File: src/rtl/cycle_measure_ctrl.sv
// -----------------------------------------------------------------------------
// cycle_measure_ctrl
//
// Purpose:
//   CPU-facing controller for the free-running clock cycle counter. Software
//   writes START/STOP/LAP/CLEAR commands. The block drives the counter's
//   trigger input and records elapsed-cycle samples (counter_in - base,
//   modulo 2^32) in a small FIFO that software pops through a register.
//
// Register map (byte addresses):
//   0x00 CMD    (W) writedata[2:0]: 1=START 2=STOP 3=LAP 4=CLEAR; reads 0
//   0x04 STATUS (R) [1:0] state, [2] overflow, [3] fifo_full,
//                   [4] fifo_empty, [8+CNT_W-1:8] fifo_count,
//                   [31] max-lap feature present
//   0x08 DATA   (R) FIFO head, popped on read (0 and no pop when empty)
//   0x0C LAST   (R) most recent captured sample
//   0x10 MAX    (R) largest captured sample (0 when the feature is absent)
//
// Ports:
//   clk            system clock, rising edge
//   reset          synchronous active-high reset
//   write / read   single-cycle register strobes (independent)
//   address        byte address shared by reads and writes
//   writedata      write data
//   readdata       registered read data, held until the next read
//   readdata_valid one-cycle pulse after each read
//   trigger        to counter: 1 = count, 0 = idle, 2 = stopped
//   counter_in     current counter value
//
// Configuration:
//   CYCLE_MEASURE_MAXLAP_EN - when defined, builds the max-sample register
//   at 0x10 and sets STATUS[31].
// -----------------------------------------------------------------------------
module cycle_measure_ctrl #(
    parameter int FIFO_DEPTH = 8,
    parameter int CNT_W      = 4
) (
    input  logic        clk,
    input  logic        reset,
    input  logic        write,
    input  logic        read,
    input  logic [7:0]  address,
    input  logic [31:0] writedata,
    output logic [31:0] readdata,
    output logic        readdata_valid,
    output logic [31:0] trigger,
    input  logic [31:0] counter_in
);

    localparam int AW = (FIFO_DEPTH > 2) ? $clog2(FIFO_DEPTH) : 1;

    localparam logic [CNT_W-1:0] DEPTH_CNT = CNT_W'(FIFO_DEPTH);
    localparam logic [CNT_W-1:0] CNT_ZERO  = CNT_W'(0);
    localparam logic [CNT_W-1:0] CNT_ONE   = CNT_W'(1);
    localparam logic [AW-1:0]    PTR_ZERO  = AW'(0);
    localparam logic [AW-1:0]    PTR_ONE   = AW'(1);

    localparam logic [7:0] ADDR_CMD    = 8'h00;
    localparam logic [7:0] ADDR_STATUS = 8'h04;
    localparam logic [7:0] ADDR_DATA   = 8'h08;
    localparam logic [7:0] ADDR_LAST   = 8'h0C;
`ifdef CYCLE_MEASURE_MAXLAP_EN
    localparam logic [7:0] ADDR_MAX    = 8'h10;
    localparam logic       MAXLAP_FLAG = 1'b1;
`else
    localparam logic       MAXLAP_FLAG = 1'b0;
`endif

    localparam logic [2:0] CMD_START = 3'd1;
    localparam logic [2:0] CMD_STOP  = 3'd2;
    localparam logic [2:0] CMD_LAP   = 3'd3;
    localparam logic [2:0] CMD_CLEAR = 3'd4;

    localparam logic [31:0] TRIG_IDLE    = 32'd0;
    localparam logic [31:0] TRIG_COUNT   = 32'd1;
    localparam logic [31:0] TRIG_STOPPED = 32'd2;

    // Encoding matches the STATUS[1:0] field so it can be reported directly.
    typedef enum logic [1:0] {
        ST_IDLE     = 2'b00,
        ST_COUNTING = 2'b01,
        ST_STOPPED  = 2'b10
    } state_t;

    state_t         state_r;
    state_t         state_nxt_s;
    logic [31:0]    trigger_r;
    logic [31:0]    trigger_nxt_s;
    logic [31:0]    base_r;
    logic [31:0]    last_r;
    logic           overflow_r;
    logic [31:0]    mem_r [FIFO_DEPTH];
    logic [AW-1:0]  wr_ptr_r;
    logic [AW-1:0]  rd_ptr_r;
    logic [CNT_W-1:0] count_r;
    logic [31:0]    readdata_r;
    logic           readdata_valid_r;
`ifdef CYCLE_MEASURE_MAXLAP_EN
    logic [31:0]    max_r;
`endif

    logic           cmd_wr_s;
    logic [2:0]     cmd_code_s;
    logic           do_start_s;
    logic           do_stop_s;
    logic           do_lap_s;
    logic           do_clear_s;
    logic           capture_s;
    logic           fifo_empty_s;
    logic           fifo_full_s;
    logic           pop_s;
    logic           push_s;
    logic           drop_s;
    logic [31:0]    elapsed_s;
    logic [31:0]    status_s;
    logic [31:0]    rd_mux_s;
    logic           unused_wdata_s;

    // Only the low three bits carry the command code.
    assign unused_wdata_s = ^writedata[31:3];

    assign cmd_wr_s   = write && (address == ADDR_CMD);
    assign cmd_code_s = writedata[2:0];
    assign do_start_s = cmd_wr_s && (cmd_code_s == CMD_START);
    assign do_stop_s  = cmd_wr_s && (cmd_code_s == CMD_STOP);
    assign do_lap_s   = cmd_wr_s && (cmd_code_s == CMD_LAP);
    assign do_clear_s = cmd_wr_s && (cmd_code_s == CMD_CLEAR);

    // Unsigned 32-bit subtraction wraps, so samples stay correct when the
    // counter rolls over between START and the capture.
    assign elapsed_s  = counter_in - base_r;

    // LAP and STOP only record a sample while counting.
    assign capture_s    = (do_lap_s || do_stop_s) && (state_r == ST_COUNTING);
    assign fifo_empty_s = (count_r == CNT_ZERO);
    assign fifo_full_s  = (count_r == DEPTH_CNT);
    assign pop_s        = read && (address == ADDR_DATA) && !fifo_empty_s;
    // A pop in the same cycle frees the slot, so a full FIFO still accepts.
    assign push_s       = capture_s && (!fifo_full_s || pop_s);
    assign drop_s       = capture_s && fifo_full_s && !pop_s;

    // Next-state logic of the measurement FSM.
    always_comb begin
        state_nxt_s = state_r;
        if (do_start_s) begin
            state_nxt_s = ST_COUNTING;
        end else if (do_stop_s && (state_r == ST_COUNTING)) begin
            state_nxt_s = ST_STOPPED;
        end else begin
            state_nxt_s = state_r;
        end
    end

    // Trigger code decoded from the next state so the counter sees the new
    // value right after the command edge.
    always_comb begin
        trigger_nxt_s = TRIG_IDLE;
        case (state_nxt_s)
            ST_IDLE:     trigger_nxt_s = TRIG_IDLE;
            ST_COUNTING: trigger_nxt_s = TRIG_COUNT;
            ST_STOPPED:  trigger_nxt_s = TRIG_STOPPED;
            default:     trigger_nxt_s = TRIG_IDLE;
        endcase
    end

    // FSM state, trigger output and START base capture.
    always_ff @(posedge clk) begin
        if (reset) begin
            state_r   <= ST_IDLE;
            trigger_r <= TRIG_IDLE;
            base_r    <= 32'd0;
        end else begin
            state_r   <= state_nxt_s;
            trigger_r <= trigger_nxt_s;
            if (do_start_s) begin
                base_r <= counter_in;
            end
        end
    end

    // Sample FIFO storage, pointers, occupancy and sticky overflow flag.
    always_ff @(posedge clk) begin
        if (reset) begin
            for (int i = 0; i < FIFO_DEPTH; i++) begin
                mem_r[i] <= 32'd0;
            end
            wr_ptr_r   <= PTR_ZERO;
            rd_ptr_r   <= PTR_ZERO;
            count_r    <= CNT_ZERO;
            overflow_r <= 1'b0;
        end else if (do_clear_s) begin
            // A DATA read in this cycle still returns the old head via
            // rd_mux_s; the FIFO simply ends up empty.
            wr_ptr_r   <= PTR_ZERO;
            rd_ptr_r   <= PTR_ZERO;
            count_r    <= CNT_ZERO;
            overflow_r <= 1'b0;
        end else begin
            if (push_s) begin
                mem_r[wr_ptr_r] <= elapsed_s;
                wr_ptr_r        <= wr_ptr_r + PTR_ONE;
            end
            if (pop_s) begin
                rd_ptr_r <= rd_ptr_r + PTR_ONE;
            end
            case ({push_s, pop_s})
                2'b10:   count_r <= count_r + CNT_ONE;
                2'b01:   count_r <= count_r - CNT_ONE;
                default: count_r <= count_r;
            endcase
            if (drop_s) begin
                overflow_r <= 1'b1;
            end
        end
    end

    // Last captured sample, updated even when the push is dropped.
    always_ff @(posedge clk) begin
        if (reset) begin
            last_r <= 32'd0;
        end else if (capture_s) begin
            last_r <= elapsed_s;
        end
    end

`ifdef CYCLE_MEASURE_MAXLAP_EN
    // Largest captured sample, including captures dropped on a full FIFO.
    always_ff @(posedge clk) begin
        if (reset) begin
            max_r <= 32'd0;
        end else if (do_clear_s) begin
            max_r <= 32'd0;
        end else if (capture_s && (elapsed_s > max_r)) begin
            max_r <= elapsed_s;
        end
    end
`endif

    // STATUS word assembled from live state.
    always_comb begin
        status_s            = 32'd0;
        status_s[1:0]       = state_r;
        status_s[2]         = overflow_r;
        status_s[3]         = fifo_full_s;
        status_s[4]         = fifo_empty_s;
        status_s[8 +: CNT_W] = count_r;
        status_s[31]        = MAXLAP_FLAG;
    end

    // Read data multiplexer; CMD and unmapped addresses return zero.
    always_comb begin
        rd_mux_s = 32'd0;
        case (address)
            ADDR_STATUS: rd_mux_s = status_s;
            ADDR_DATA:   rd_mux_s = fifo_empty_s ? 32'd0 : mem_r[rd_ptr_r];
            ADDR_LAST:   rd_mux_s = last_r;
`ifdef CYCLE_MEASURE_MAXLAP_EN
            ADDR_MAX:    rd_mux_s = max_r;
`endif
            default:     rd_mux_s = 32'd0;
        endcase
    end

    // Registered read port: data held between reads, valid is a pulse.
    always_ff @(posedge clk) begin
        if (reset) begin
            readdata_r       <= 32'd0;
            readdata_valid_r <= 1'b0;
        end else if (read) begin
            readdata_r       <= rd_mux_s;
            readdata_valid_r <= 1'b1;
        end else begin
            readdata_valid_r <= 1'b0;
        end
    end

    assign readdata       = readdata_r;
    assign readdata_valid = readdata_valid_r;
    assign trigger        = trigger_r;

endmodule

File: config.mk
export PLATFORM = ihp-sg13g2
export DESIGN_NAME = cycle_measure_ctrl
export DESIGN_NICKNAME = d
export VERILOG_FILES = /design/src/rtl/cycle_measure_ctrl.sv
export SDC_FILE = /design/constraint.sdc
export NUM_CORES = 1
export LEC_CHECK = 0
export BUFFER_PORTS_ARGS = -buffer_cell sg13g2_buf_2
export CAP_MARGIN = 40
export CORE_UTILIZATION = 45
export CTS_CLUSTER_SIZE = 8
export DETAILED_ROUTE_END_ITERATION = 8
export PLACE_DENSITY = 0.7
export SYNTH_ARGS = -nofsm -noshare
export SYNTH_HDL_FRONTEND = slang
export SYNTH_SLANG_ARGS = --single-unit
export TNS_END_PERCENT = 10
File: constraint.sdc
create_clock -name clk -period 2.7 [get_ports clk]
set_input_delay 0.81 -clock clk [delete_from_list [all_inputs] [get_ports clk]]
set_output_delay 0.81 -clock clk [all_outputs]
set_load 0.1 [all_outputs]
After elaboration in Yosys (flattened, before gate mapping):

Memories as Yosys holds them, arrays and structs flattened. A register that Yosys moved wholly into a read port is not among the register bits.
Index checks and enable logic that the tools add are counted.

* output and inout bits: 65
* input bits: 76
* memories: 1
* bits in writable memories: 256
* logic and storage cells: 69
* register bits: 142

Memory list
* mem_r: depth 8, width 32, rd ports 1, clocked after memory_dff 1, write ports 8, RTL line 92 `logic [31:0] mem_r [FIFO_DEPTH];`

* multiplexer cells: 18
* eq/ne operators: 13
* $add $sub $neg: 5
* reduce and logical (&&, ||, !) cells: 22

Operators by type and width (count)
* $pmux 32 s3: 1
* $mux 32: 2
* $reduce_or 32->1: 1
* $sub 32x32->32: 1
* $eq 8x4->1 const B: 2
* $logic_and 1x1->1: 12
* $mux 3: 3
* $eq 8x3->1 const B: 1
* $logic_not 8->1: 1
* $mux 1: 8
* $pmux 4 s2: 1
* $add 3x1->3 const B: 2
* $eq 2x1->1 const B: 3
* $eq 3x2->1 const B: 2
* $add 4x1->4 const B: 1
* $eq 2x2->1 const B: 2
* $eq 4x4->1 const B: 1
* $logic_not 4->1: 1
* $mux 2: 2
* $pmux 2 s2: 1
* $sub 4x1->4 const B: 1
* $eq 3x1->1 const B: 1
* $eq 3x3->1 const B: 1
* $logic_not 1->1: 3
* 3 further kinds: 4

Logic depth before layout (Yosys ltp):

Gate-level depths: netlist of run 1.

* depth in word-level cells: 12
* depth in mapped cells: 18
* gate-level depth less buffers: 12

Worst setup path before layout of run 1:

OpenSTA, ideal clock, no wires.

* path type: in2reg
* from: in counter_in[9]
* to: mem mem_r[7][31]
* required time: 2578 ps
* path buffers: 6
* path slack: -13 ps
* data arrival time: 2591 ps
* setup time: 122 ps
* cell stages on the path: 18
* cell sequence: buf_1 xor2_1 nor4_1 nand2_1 a21o_2 buf_8 a21oi_2 o21ai_1 buf_4 a22oi_1 buf_4 or2_1 a221oi_1 a21o_1 buf_4 buf_8 or4_1 nand4_1

RTL lines
* start, declared: RTL line 47 `input logic [31:0] counter_in`
* end, declared: RTL line 92

==> results of run 1 <==
==> cells in the final DEF (no fill, tap or decap), types with 30 or more instances in the layout <==
cell type and n:
nand2_1 119, a21oi_1 98, dfrbpq_1 371, tielo 30
nor2b_1 50, xnor2_1 37, nand3_1 246, buf_16 58
and2_1 51, tiehi 371, mux2_1 40, o21ai_1 284
nor2_1 148, buf_4 42, mux4_1 64, a221oi_1 30
buf_1 277, buf_2 123, inv_1 30
==> metal layers <==
metal   vias up  GRT usage (%)
Metal1     8131              -
Metal2     6927          20.47
Metal3      240          15.38
Metal4        2        0.07769
Metal5        -              0
==> worst max-delay path, cell delays in order <==
cell	delay [ns]
buf_2	0.06
nor4_1	0.19
nand2_1	0.14
nor4_1	0.15
buf_1	0.11
and2_1	0.10
o21ai_1	0.15
nor3_1	0.12
buf_1	0.15
nand3_1	0.15
buf_4	0.17
buf_4	0.10
buf_1	0.16
nand3_1	0.09
o21ai_1	0.06
==> path summary, 6_finish.rpt <==
path                              startpoint                         end  slack, ns  depth (start not counted)
setup / recovery                  address[4]  mem_r[6][12]$_SDFFCE_PN0P_       0.13                         15
hold / removal    mem_r[1][26]$_SDFFCE_PN0P_  mem_r[1][26]$_SDFFCE_PN0P_       0.29                          2
setup reg to reg     count_r[1]$_SDFFE_PP0P_  mem_r[6][13]$_SDFFCE_PN0P_       0.50                         15
hold reg to reg   mem_r[1][26]$_SDFFCE_PN0P_  mem_r[1][26]$_SDFFCE_PN0P_       0.29                          2
==> power by group through the flow <==
stage	clock network [mW]	registers, mW	logic [mW]
after global routing	4.95	7.46	0.553
after detailed placement	0	7.52	0.490
after CTS	4.77	7.46	0.492
after global placement	0	7.52	0.484
final	4.73	7.46	0.505
after floorplan	0	7.54	0.317
==> area by class of cell <==
cell class                 instances  area share [%]
timing repair buffer             466           10.13
clock buffer                      58           6.196
sequential                       371           42.80
tie                              401           6.854
multi-input combinational       1302           33.63
inverter                          30          0.3846
==> cell families after synthesis <==
logic type      after synthesis  synth area share, %
other cells                   2              0.04168
compound gates              435                11.98
mux                         104                9.086
simple gates                703                17.37
flops                       371                52.19
buf+inv                     302                6.830
xor+xnor                     60                2.501
==> metrics by stage <==
step	setup slack [ns]	hold slack (ns)	TNS [ns]	cell area [sq um]
3_5_place_dp	-0.2293	0.2849	-13.02	39800
5_1_grt	-0.0009168	0.3031	-0.0009168	42460
3_3_place_gp	-0.2657	0.2809	-12.56	39790
4_1_cts	0.06779	0.2923	0	42430
6_report	0.1267	0.2895	0	42460
2_1_floorplan	0.007219	0.2651	0	37730
==> state kept, by name (all words and copies together), names as in the netlist, 2 cells and up, named ones only <==
signal and flops:
rd_ptr_r 3, readdata 32, trigger 2, state_r 2
base_r 32, wr_ptr_r 3, count_r 4, last_r 32
mem_r 256
==> repair_timing <==
action / CTS / global route
gates resized for setup: 0 / 3
setup buffers: 0 / 1
endpoints found under the setup margin: 0 / 67
==> metrics.txt, run 1 <==
top layer used by detailed routing=Metal5; Post-synth top cells=dfrbpq_1 (371), o21ai_1 (284), nand3_1 (246), buf_1 (208), nor2_1 (148); post-synth top area share=a little over half; Via density=between 5 and 6; CTS Root Buffer Type=buf_16; area growth from synthesis to layout=21.93%; Mapped Area=roughly 35,000 sq um; Hold Path Class=reg2reg; Max Root-Sink Buffers=3; Final Critical Period=approximately 2.6 ns; Clk pwr share=a little under two fifths; # setup viols final=0; final HPWL from detailed placement=between 50,000 and 60,000 microns; post-route ant nets=0; CP endpoint kind=flop; NetSw=~2.0 mW; Top FF cell, synth=dfrbpq_1; Yosys reg bits=between 300 and 400; antenna cells=0; Slew HR=~82%; Reg clk slew, reported paths=around 0.020 ns; vias in the first global route=about 16,000; clock latency on the worst-skew pair=roughly 0.28 ns; initial core utilization=between 40% and 50%; WL Metal3=between 30,000 and 40,000 microns; total number of vias=between 15,000 and 20,000; hold buffers post-CTS=0; Yosys cell types=35; Ports=between 100 and 150; TritonCTS clock tree=done; Combinational Power Share=under 10%; Pins Over Slew Limit=0; routed length on Metal4=~1300 microns; H-tree depth=3; Max FO, Critical Path=8; crit share post-route=95.31%; status=finished, final reports clean; Nets=roughly 2,700; Final Hold Violating Endpoints=0; register area share after synthesis=a little over half; final core occ=55.37%; Leak=roughly 2400 nW; initial antenna violation count=0; fmax=388.6 MHz; Port-buffer cells=81; GRT overflow=0; max_cap viols=0; Peak VDD IR=about 0.0047 V; first-pass GRT wire length=~110,000 microns; power density over the cells=298.9 nW/um^2; # rows=between 70 and 80; Area contributors post-synth=dfrbpq_1 (52%), o21ai_1 (7.4%), mux4_1 (7.0%); DRC=0; die area=98,090 sq um; Detailed Route WL=slightly below 70,000 microns; register area=18,170 sq um; Syn Area/Cell=about 18 sq um; Sw Share=15.60%; largest net degree at the start of global routing=9; Final Skew=around 0.006 ns; max-fanout violation count=0; Synth area leader=dfrbpq_1; DR WL/cell=about 26 microns; CTS buffer count=56; CORE AREA=76,690 sq um; Synth warnings=1; gate count of the mapped netlist=1,977; register share of total power=between 50 and 60%; Die W=between 300 and 400 microns; Tap Cells=0; Crit Path Category=in2reg; multi-input logic area=14,280 sq um; worst-margin pin slew=about 0.44 ns; Non-Filler Instances=about 2,600; Filler cells=roughly 4,000; CP Data Arrival Time=~2.7 ns; Metal2 wire length=34,460 microns; Internal Power=between 10 and 15 mW; Final Wtd Congestion=between 0.4 and 0.5; 1st-iter DRT viols=just under 800; cell with the most instances after synthesis=dfrbpq_1; Pwr Total=12.69 mW; DRT Pass-1 Iters=5; clk sinks=between 300 and 400; Cells after DPL=2,569; die height=roughly 310 microns; GRT Util Overall=under 10%; CP Launch Type=input port; required time of the critical path=2.85 ns; share of cells above drive strength 1=under 10%
Note: power is estimated with default switching activity, not from simulation.
==> inputs of run 2 (changes only) <==
--- a/config.mk
+++ b/config.mk
@@ -7,10 +7,11 @@
 export LEC_CHECK = 0
 export BUFFER_PORTS_ARGS = -buffer_cell sg13g2_buf_2
 export CAP_MARGIN = 40
-export CORE_UTILIZATION = 45
+export CORE_UTILIZATION = 25
 export CTS_CLUSTER_SIZE = 8
 export DETAILED_ROUTE_END_ITERATION = 8
-export PLACE_DENSITY = 0.7
+export PLACE_DENSITY = 0.44
+export SLEW_MARGIN = 20
 export SYNTH_ARGS = -nofsm -noshare
 export SYNTH_HDL_FRONTEND = slang
 export SYNTH_SLANG_ARGS = --single-unit
==> metrics.txt, run 2 (synthesis gave the netlist of run 1 again) <==
final HPWL from detailed placement=61,050 microns (was 53,140 microns); Detailed Route WL=77,680 microns (was 68,020 microns); Final Critical Period=2.656 ns (was 2.573 ns); # rows=98 (was 73); # setup viols final=0 (unchanged); fmax=376.5 MHz (was 388.6 MHz); Tap Cells=0 (unchanged); Final Skew=0.008682 ns (was 0.006161 ns); crit share post-route=98.36% (was 95.31%); 1st-iter DRT viols=619 (was 792); Metal2 wire length=42,100 microns (was 34,460 microns); CP Launch Type=input port (unchanged); Max FO, Critical Path=7 (was 8); routed length on Metal4=480 microns (was 1295 microns); GRT Util Overall=6.018% (was 8.874%); Nets=2,735 (was 2,704); die height=408.2 microns (was 313.2 microns); TritonCTS clock tree=done (unchanged); RSZ-0062 raised after global routing=yes; initial core utilization=25.21% (was 45.41%); worst reg-to-reg setup slack=0.36 ns (was 0.50 ns); Slew HR=83.77% (was 82.48%); CP endpoint kind=flop (unchanged); Non-Filler Instances=2,659 (was 2,628); area growth from synthesis to layout=23.92% (was 21.93%); Reg clk slew, reported paths=0.03 ns (was 0.02 ns); clk sinks=371 (unchanged); Final Wtd Congestion=0.4672 (was 0.4792); largest reg by FF count=mem_r (unchanged); required time of the critical path=2.86 ns (was 2.85 ns); max FFs per register=256 (unchanged); status=finished, final reports clean (unchanged); initial antenna violation count=0 (unchanged); CTS Root Buffer Type=buf_16 (unchanged); clock latency on the worst-skew pair=0.29 ns (was 0.28 ns); antenna cells=0 (unchanged); Leak=6145 nW (was 2379 nW); most frequent cells in the layout=dfrbpq_1 (371), tiehi (371), o21ai_1 (284), buf_1 (280), nand3_1 (246) (was dfrbpq_1 (371), tiehi (371), o21ai_1 (284), buf_1 (277), nand3_1 (246)); CTS buffer count=56 (unchanged); Crit Path Category=in2reg (unchanged); Ports=141 (unchanged); GRT overflow=0 (unchanged); Peak VDD IR=0.005654 V (was 0.004672 V); Max Root-Sink Buffers=3 (unchanged); Via density=5.684 (was 5.822); DRT Pass-1 Iters=4 (was 5); Die W=408.2 microns (was 313.2 microns); max_cap viols=0 (unchanged); Cells after DPL=2,590 (was 2,569); WL Metal3=35,100 microns (was 32,250 microns); worst-margin pin slew=0.4069 ns (was 0.4394 ns); DR WL/cell=29.21 microns (was 25.88 microns); max-fanout violation count=0 (unchanged); power density over the cells=297.1 nW/um^2 (was 298.9 nW/um^2); Hold Path Class=reg2reg (unchanged); vias in the first global route=15,960 (was 15,620); Port-buffer cells=81 (unchanged); DRC=0 (unchanged); Setup TNS=0 ns (unchanged); post-route ant nets=0 (unchanged); CORE AREA=138,200 sq um (was 76,690 sq um); total number of vias=15,110 (was 15,300); Final Hold Violating Endpoints=0 (unchanged); die area=166,700 sq um (was 98,090 sq um); Pins Over Slew Limit=0 (unchanged); H-tree depth=3 (unchanged); share of cells above drive strength 1=10.94% (was 9.703%); largest net degree at the start of global routing=9 (unchanged); CP Data Arrival Time=2.81 ns (was 2.72 ns); first-pass GRT wire length=116,800 microns (was 105,200 microns)
## run 2: worst paths after layout
kind / to / startpoint / depth (start not counted)
worst max-delay path: mem_r[2][30]$_SDFFCE_PN0P_ / counter_in[8] / 17
worst min-delay path: mem_r[2][1]$_SDFFCE_PN0P_ / mem_r[2][1]$_SDFFCE_PN0P_ / 2
worst max register to register: mem_r[2][30]$_SDFFCE_PN0P_ / base_r[0]$_SDFFE_PP0P_ / 15
worst min register to register: mem_r[2][1]$_SDFFCE_PN0P_ / mem_r[2][1]$_SDFFCE_PN0P_ / 2
## run 2: metrics by stage
stage,setup WS (ns),area (sq um),hold slack [ns],util [%],power [mW]
after detailed placement,-0.3872,40350,0.2853,29.20,8.027
after global routing,-0.1309,43160,0.3043,31.24,13.15
after global placement,-0.3657,40350,0.2807,29.20,8.025
final,0.04422,43160,0.2911,31.24,12.82
after CTS,0.005399,42990,0.2929,31.12,12.88
after floorplan,0.007219,37730,0.2651,-,7.860
## run 2: power by group
part           total, mW  switching [mW]  internal [mW]
Clock               4.84            1.72           3.12
Combinational      0.519           0.379          0.139
Sequential          7.46         0.00262           7.45
## run 2: critical path, stage by stage
cell      delay [ns]
buf_2           0.07
nand2b_2        0.12
a21oi_2         0.09
a22oi_1         0.07
a221oi_1        0.14
buf_2           0.14
a21oi_2         0.06
o21ai_1         0.14
buf_8           0.12
a22oi_1         0.11
buf_8           0.12
o21ai_1         0.13
nand3_1         0.15
buf_2           0.11
mux2_1          0.12
or2_2           0.19
o21ai_1         0.11
## run 2: per-layer routing
| metal | up-vias | global-route usage, % | share of wire, % |
|---|---|---|---|
| Metal1 | 8189 | - | - |
| Metal2 | 6827 | 14.41 | 54 |
| Metal3 | 98 | 10.02 | 45 |
| Metal4 | 0 | 0 | 0.62 |
| Metal5 | - | 0 | 0 |
## run 2: area by class of cell
| class | instances | area (sq um) |
|---|---|---|
| Fill cell | 9098 | 95000 |
| Sequential cell | 371 | 18170 |
| Multi-Input combinational cell | 1302 | 14310 |
| Timing Repair Buffer | 497 | 4970 |
| Tie cell | 401 | 2910 |
| Clock buffer | 58 | 2631 |
| Inverter | 30 | 163.3 |
## run 2: what timing repair did
item                                    in CTS  in global routing
gates resized for setup                      3                 16
hold buffers                                 0                  0
pin swaps                                    2                 36
endpoints found under the setup margin      10                 57
setup buffers                                1                 10
==> inputs of run 3 (changes only) <==
--- a/config.mk
+++ b/config.mk
@@ -5,12 +5,13 @@
 export SDC_FILE = /design/constraint.sdc
 export NUM_CORES = 1
 export LEC_CHECK = 0
+export ABC_AREA = 1
 export BUFFER_PORTS_ARGS = -buffer_cell sg13g2_buf_2
 export CAP_MARGIN = 40
-export CORE_UTILIZATION = 25
+export CORE_UTILIZATION = 35
 export CTS_CLUSTER_SIZE = 8
 export DETAILED_ROUTE_END_ITERATION = 8
-export PLACE_DENSITY = 0.44
+export PLACE_DENSITY = 0.57
 export SLEW_MARGIN = 20
 export SYNTH_ARGS = -nofsm -noshare
 export SYNTH_HDL_FRONTEND = slang
==> constraint.sdc (replaced) <==
create_clock -name clk -period 2.2 [get_ports clk]
set_input_delay 0.66 -clock clk [delete_from_list [all_inputs] [get_ports clk]]
set_output_delay 0.66 -clock clk [all_outputs]
set_load 0.1 [all_outputs]
==> metrics.txt, run 3 <==
Ports=141 (unchanged); Hold Path Class=reg2reg (unchanged); Synth warnings=1 (unchanged); Nets=3,119 (was 2,735); die area=121,400 sq um (was 166,700 sq um); crit share post-route=123.5%; Tap Cells=0 (unchanged); status=finished, violations left (was finished, final reports clean); GRT overflow=0 (unchanged); post-route ant nets=0 (unchanged); Port-buffer cells=81 (unchanged); Final Cell Area=43,880 sq um (was 43,160 sq um); die height=348.4 microns (was 408.2 microns); largest reg by FF count=mem_r (unchanged); CTS buffer count=56 (unchanged); CP endpoint kind=flop (unchanged); total number of vias=16,660 (was 15,110); DRT Pass-1 Iters=4 (unchanged); clk sinks=371 (unchanged); routed length on Metal4=2226 microns (was 480 microns); Detailed Route WL=79,320 microns (was 77,680 microns); gate count of the mapped netlist=2,266 (was 1,977); initial antenna violation count=0 (unchanged); WL Metal3=35,370 microns (was 35,100 microns); worst reg-to-reg setup slack=-0.29 ns (was 0.36 ns); Yosys reg bits=371 (unchanged); Crit Path Category=in2reg (unchanged); Final Wtd Congestion=0.5059 (was 0.4672); Area contributors post-synth=dfrbpq_1 (53%), o21ai_1 (11%), nand2_1 (7.9%) (was dfrbpq_1 (52%), o21ai_1 (7.4%), mux4_1 (7.0%)); worst-margin pin slew=0.3044 ns (was 0.4069 ns); Final Skew=0.006862 ns (was 0.008682 ns); DR WL/cell=26.07 microns (was 29.21 microns); crit-path most repeated cell=nand2_2; Mapped Area=34,370 sq um (was 34,830 sq um); hold buffers post-CTS=0 (unchanged); Final Critical Period=2.716 ns; max_cap viols=0 (unchanged); power density over the cells=362.6 nW/um^2 (was 297.1 nW/um^2); most frequent cells in the layout=o21ai_1 (405), dfrbpq_1 (371), tiehi (371), nand2_1 (367), buf_1 (311) (was dfrbpq_1 (371), tiehi (371), o21ai_1 (284), buf_1 (280), nand3_1 (246)); Pins Over Slew Limit=0 (unchanged); RSZ-0062 raised after global routing=yes (unchanged); required time of the critical path=2.36 ns (was 2.86 ns); WHS=0.2836 ns (was 0.2911 ns); Non-Filler Instances=3,043 (was 2,659); Via density=5.475 (was 5.684); 1st-iter DRT viols=685 (was 619); max-fanout violation count=0 (unchanged); Cells after DPL=2,943 (was 2,590); Slowest Stage Delay on Critical Path=0.17 ns (was 0.19 ns); post-synth top area share=52.89% (was 52.19%); Peak VDD IR=0.008525 V (was 0.005654 V); Setup TNS=-45.48 ns (was 0 ns); H-tree depth=3 (unchanged); DRC=0 (unchanged); Yosys cell types=34 (was 35); initial core utilization=35.43% (was 25.21%); CP max stage cell=buf_4 (was or2_2); final worst setup slack=-0.5164 ns (was 0.04422 ns); largest net degree at the start of global routing=9 (unchanged); most common cell after layout, fill and taps aside=o21ai_1; CP Launch Type=input port (unchanged); CP Data Arrival Time=2.88 ns (was 2.81 ns); Leak=3539 nW (was 6145 nW); GRT Util Overall=8.548% (was 6.018%); Die W=348.4 microns (was 408.2 microns); Pwr Total=15.91 mW (was 12.82 mW); failing checks=setup timing; final HPWL from detailed placement=60,280 microns (was 61,050 microns); Reg clk slew, reported paths=0.02 ns (was 0.03 ns); Post-synth top cells=o21ai_1 (405), nand2_1 (372), dfrbpq_1 (371), a21oi_1 (209), buf_1 (194) (was dfrbpq_1 (371), o21ai_1 (284), nand3_1 (246), buf_1 (208), nor2_1 (148)); first-pass GRT wire length=122,200 microns (was 116,800 microns); Synth area leader=dfrbpq_1 (unchanged); share of cells above drive strength 1=12.36% (was 10.94%); vias in the first global route=17,410 (was 15,960); Final Hold Violating Endpoints=0 (unchanged); Top FF cell, synth=dfrbpq_1 (unchanged); Max FO, Critical Path=8 (was 7); CORE AREA=97,010 sq um (was 138,200 sq um); max FFs per register=256 (unchanged); antenna cells=0 (unchanged); CTS Root Buffer Type=buf_16 (unchanged); fmax=between 300 and 400 MHz; Max Root-Sink Buffers=3 (unchanged); area growth from synthesis to layout=27.69% (was 23.92%); clock latency on the worst-skew pair=0.28 ns (was 0.29 ns); # setup viols final=144 (was 0); TritonCTS clock tree=done (unchanged); # rows=82 (was 98); register area share after synthesis=52.89% (was 52.19%); Syn Area/Cell=15.17 sq um (was 17.62 sq um); Metal2 wire length=41,700 microns (was 42,100 microns); Post-DP Area=40,680 sq um (was 40,350 sq um); Slew HR=87.86% (was 83.77%); cell with the most instances after synthesis=o21ai_1 (was dfrbpq_1)
==> run 3: cell types whose count changed in the layout (fill, tap and decap cells not counted), moves of 51 or more <==
cell | previous run | this run
a21oi_1 | 95 | 205
and2_1 | 51 | 0
inv_1 | 30 | 123
mux4_1 | 64 | 0
nand2_1 | 116 | 367
nand2b_1 | 20 | 175
nand3_1 | 246 | 122
nor2_1 | 148 | 84
o21ai_1 | 284 | 405
==> run 3: power breakdown <==
| group | switching [mW] | internal, mW | total, mW |
|---|---|---|---|
| clock network | 2.06 | 3.83 | 5.89 |
| registers | 0.00294 | 9.15 | 9.15 |
| logic | 0.569 | 0.300 | 0.869 |
==> run 3: worst max-delay path, delay by kind of cell <==
family	cells	cell delay [ns]
compound gates	2	0.16
xor+xnor	1	0.12
simple gates	26	1.34
buf+inv	8	0.63
==> run 3: final cells by class <==
| cell class | instances | area [sq um] |
|---|---|---|
| Fill cell | 5921 | 53120 |
| Sequential cell | 371 | 18170 |
| Multi-Input combinational cell | 1532 | 13630 |
| Timing Repair Buffer | 553 | 5802 |
| Tie cell | 401 | 2910 |
| Clock buffer | 58 | 2631 |
| Inverter | 128 | 731.2 |
==> run 3: logic make-up (layout without fill, tap and decap cells) <==
| logic type | after synthesis | after routing | synth area share (%) |
|---|---|---|---|
| compound gates | 634 | 634 | 16.97 |
| xor+xnor | 46 | 46 | 1.943 |
| buf+inv | 361 | 739 | 7.634 |
| flops | 371 | 371 | 52.89 |
| other cells | 2 | 401 | 0.04224 |
| simple gates | 852 | 852 | 20.53 |
==> run 3: layer usage <==
metal	track usage (%)	part of all wire, %	vias to the layer above
Metal3	13.73	45	289
Metal5	0	0.029	-
Metal4	0.3434	2.8	3
Metal2	20.79	53	7513
Metal1	-	-	8854
==> run 3: metrics by stage <==
step                      setup slack, ns  utilization (%)
after floorplan                   -0.4139                -
after global placement            -0.9240            41.93
after detailed placement          -0.9220            41.93
after CTS                         -0.5152            45.43
after global routing              -0.6711            45.24
final                             -0.5164            45.24
==> run 3: what timing repair did <==
action / in CTS / in global routing
setup buffers: 89 / 12
hold endpoints to repair: 0 / 0
endpoints found under the setup margin: 138 / 281
pin swaps: 8 / 20
gates resized for setup: 13 / 24
==> run 3: path summary, 6_finish.rpt <==
path                                   start                    endpoint  cells after the start
hold reg to reg   mem_r[2][16]$_SDFFCE_PN0P_  mem_r[2][16]$_SDFFCE_PN0P_                      2
hold / removal    mem_r[2][16]$_SDFFCE_PN0P_  mem_r[2][16]$_SDFFCE_PN0P_                      2
setup / recovery               counter_in[1]  mem_r[3][25]$_SDFFCE_PN0P_                     37
setup reg to reg      base_r[1]$_SDFFE_PP0P_  mem_r[3][25]$_SDFFCE_PN0P_                     35
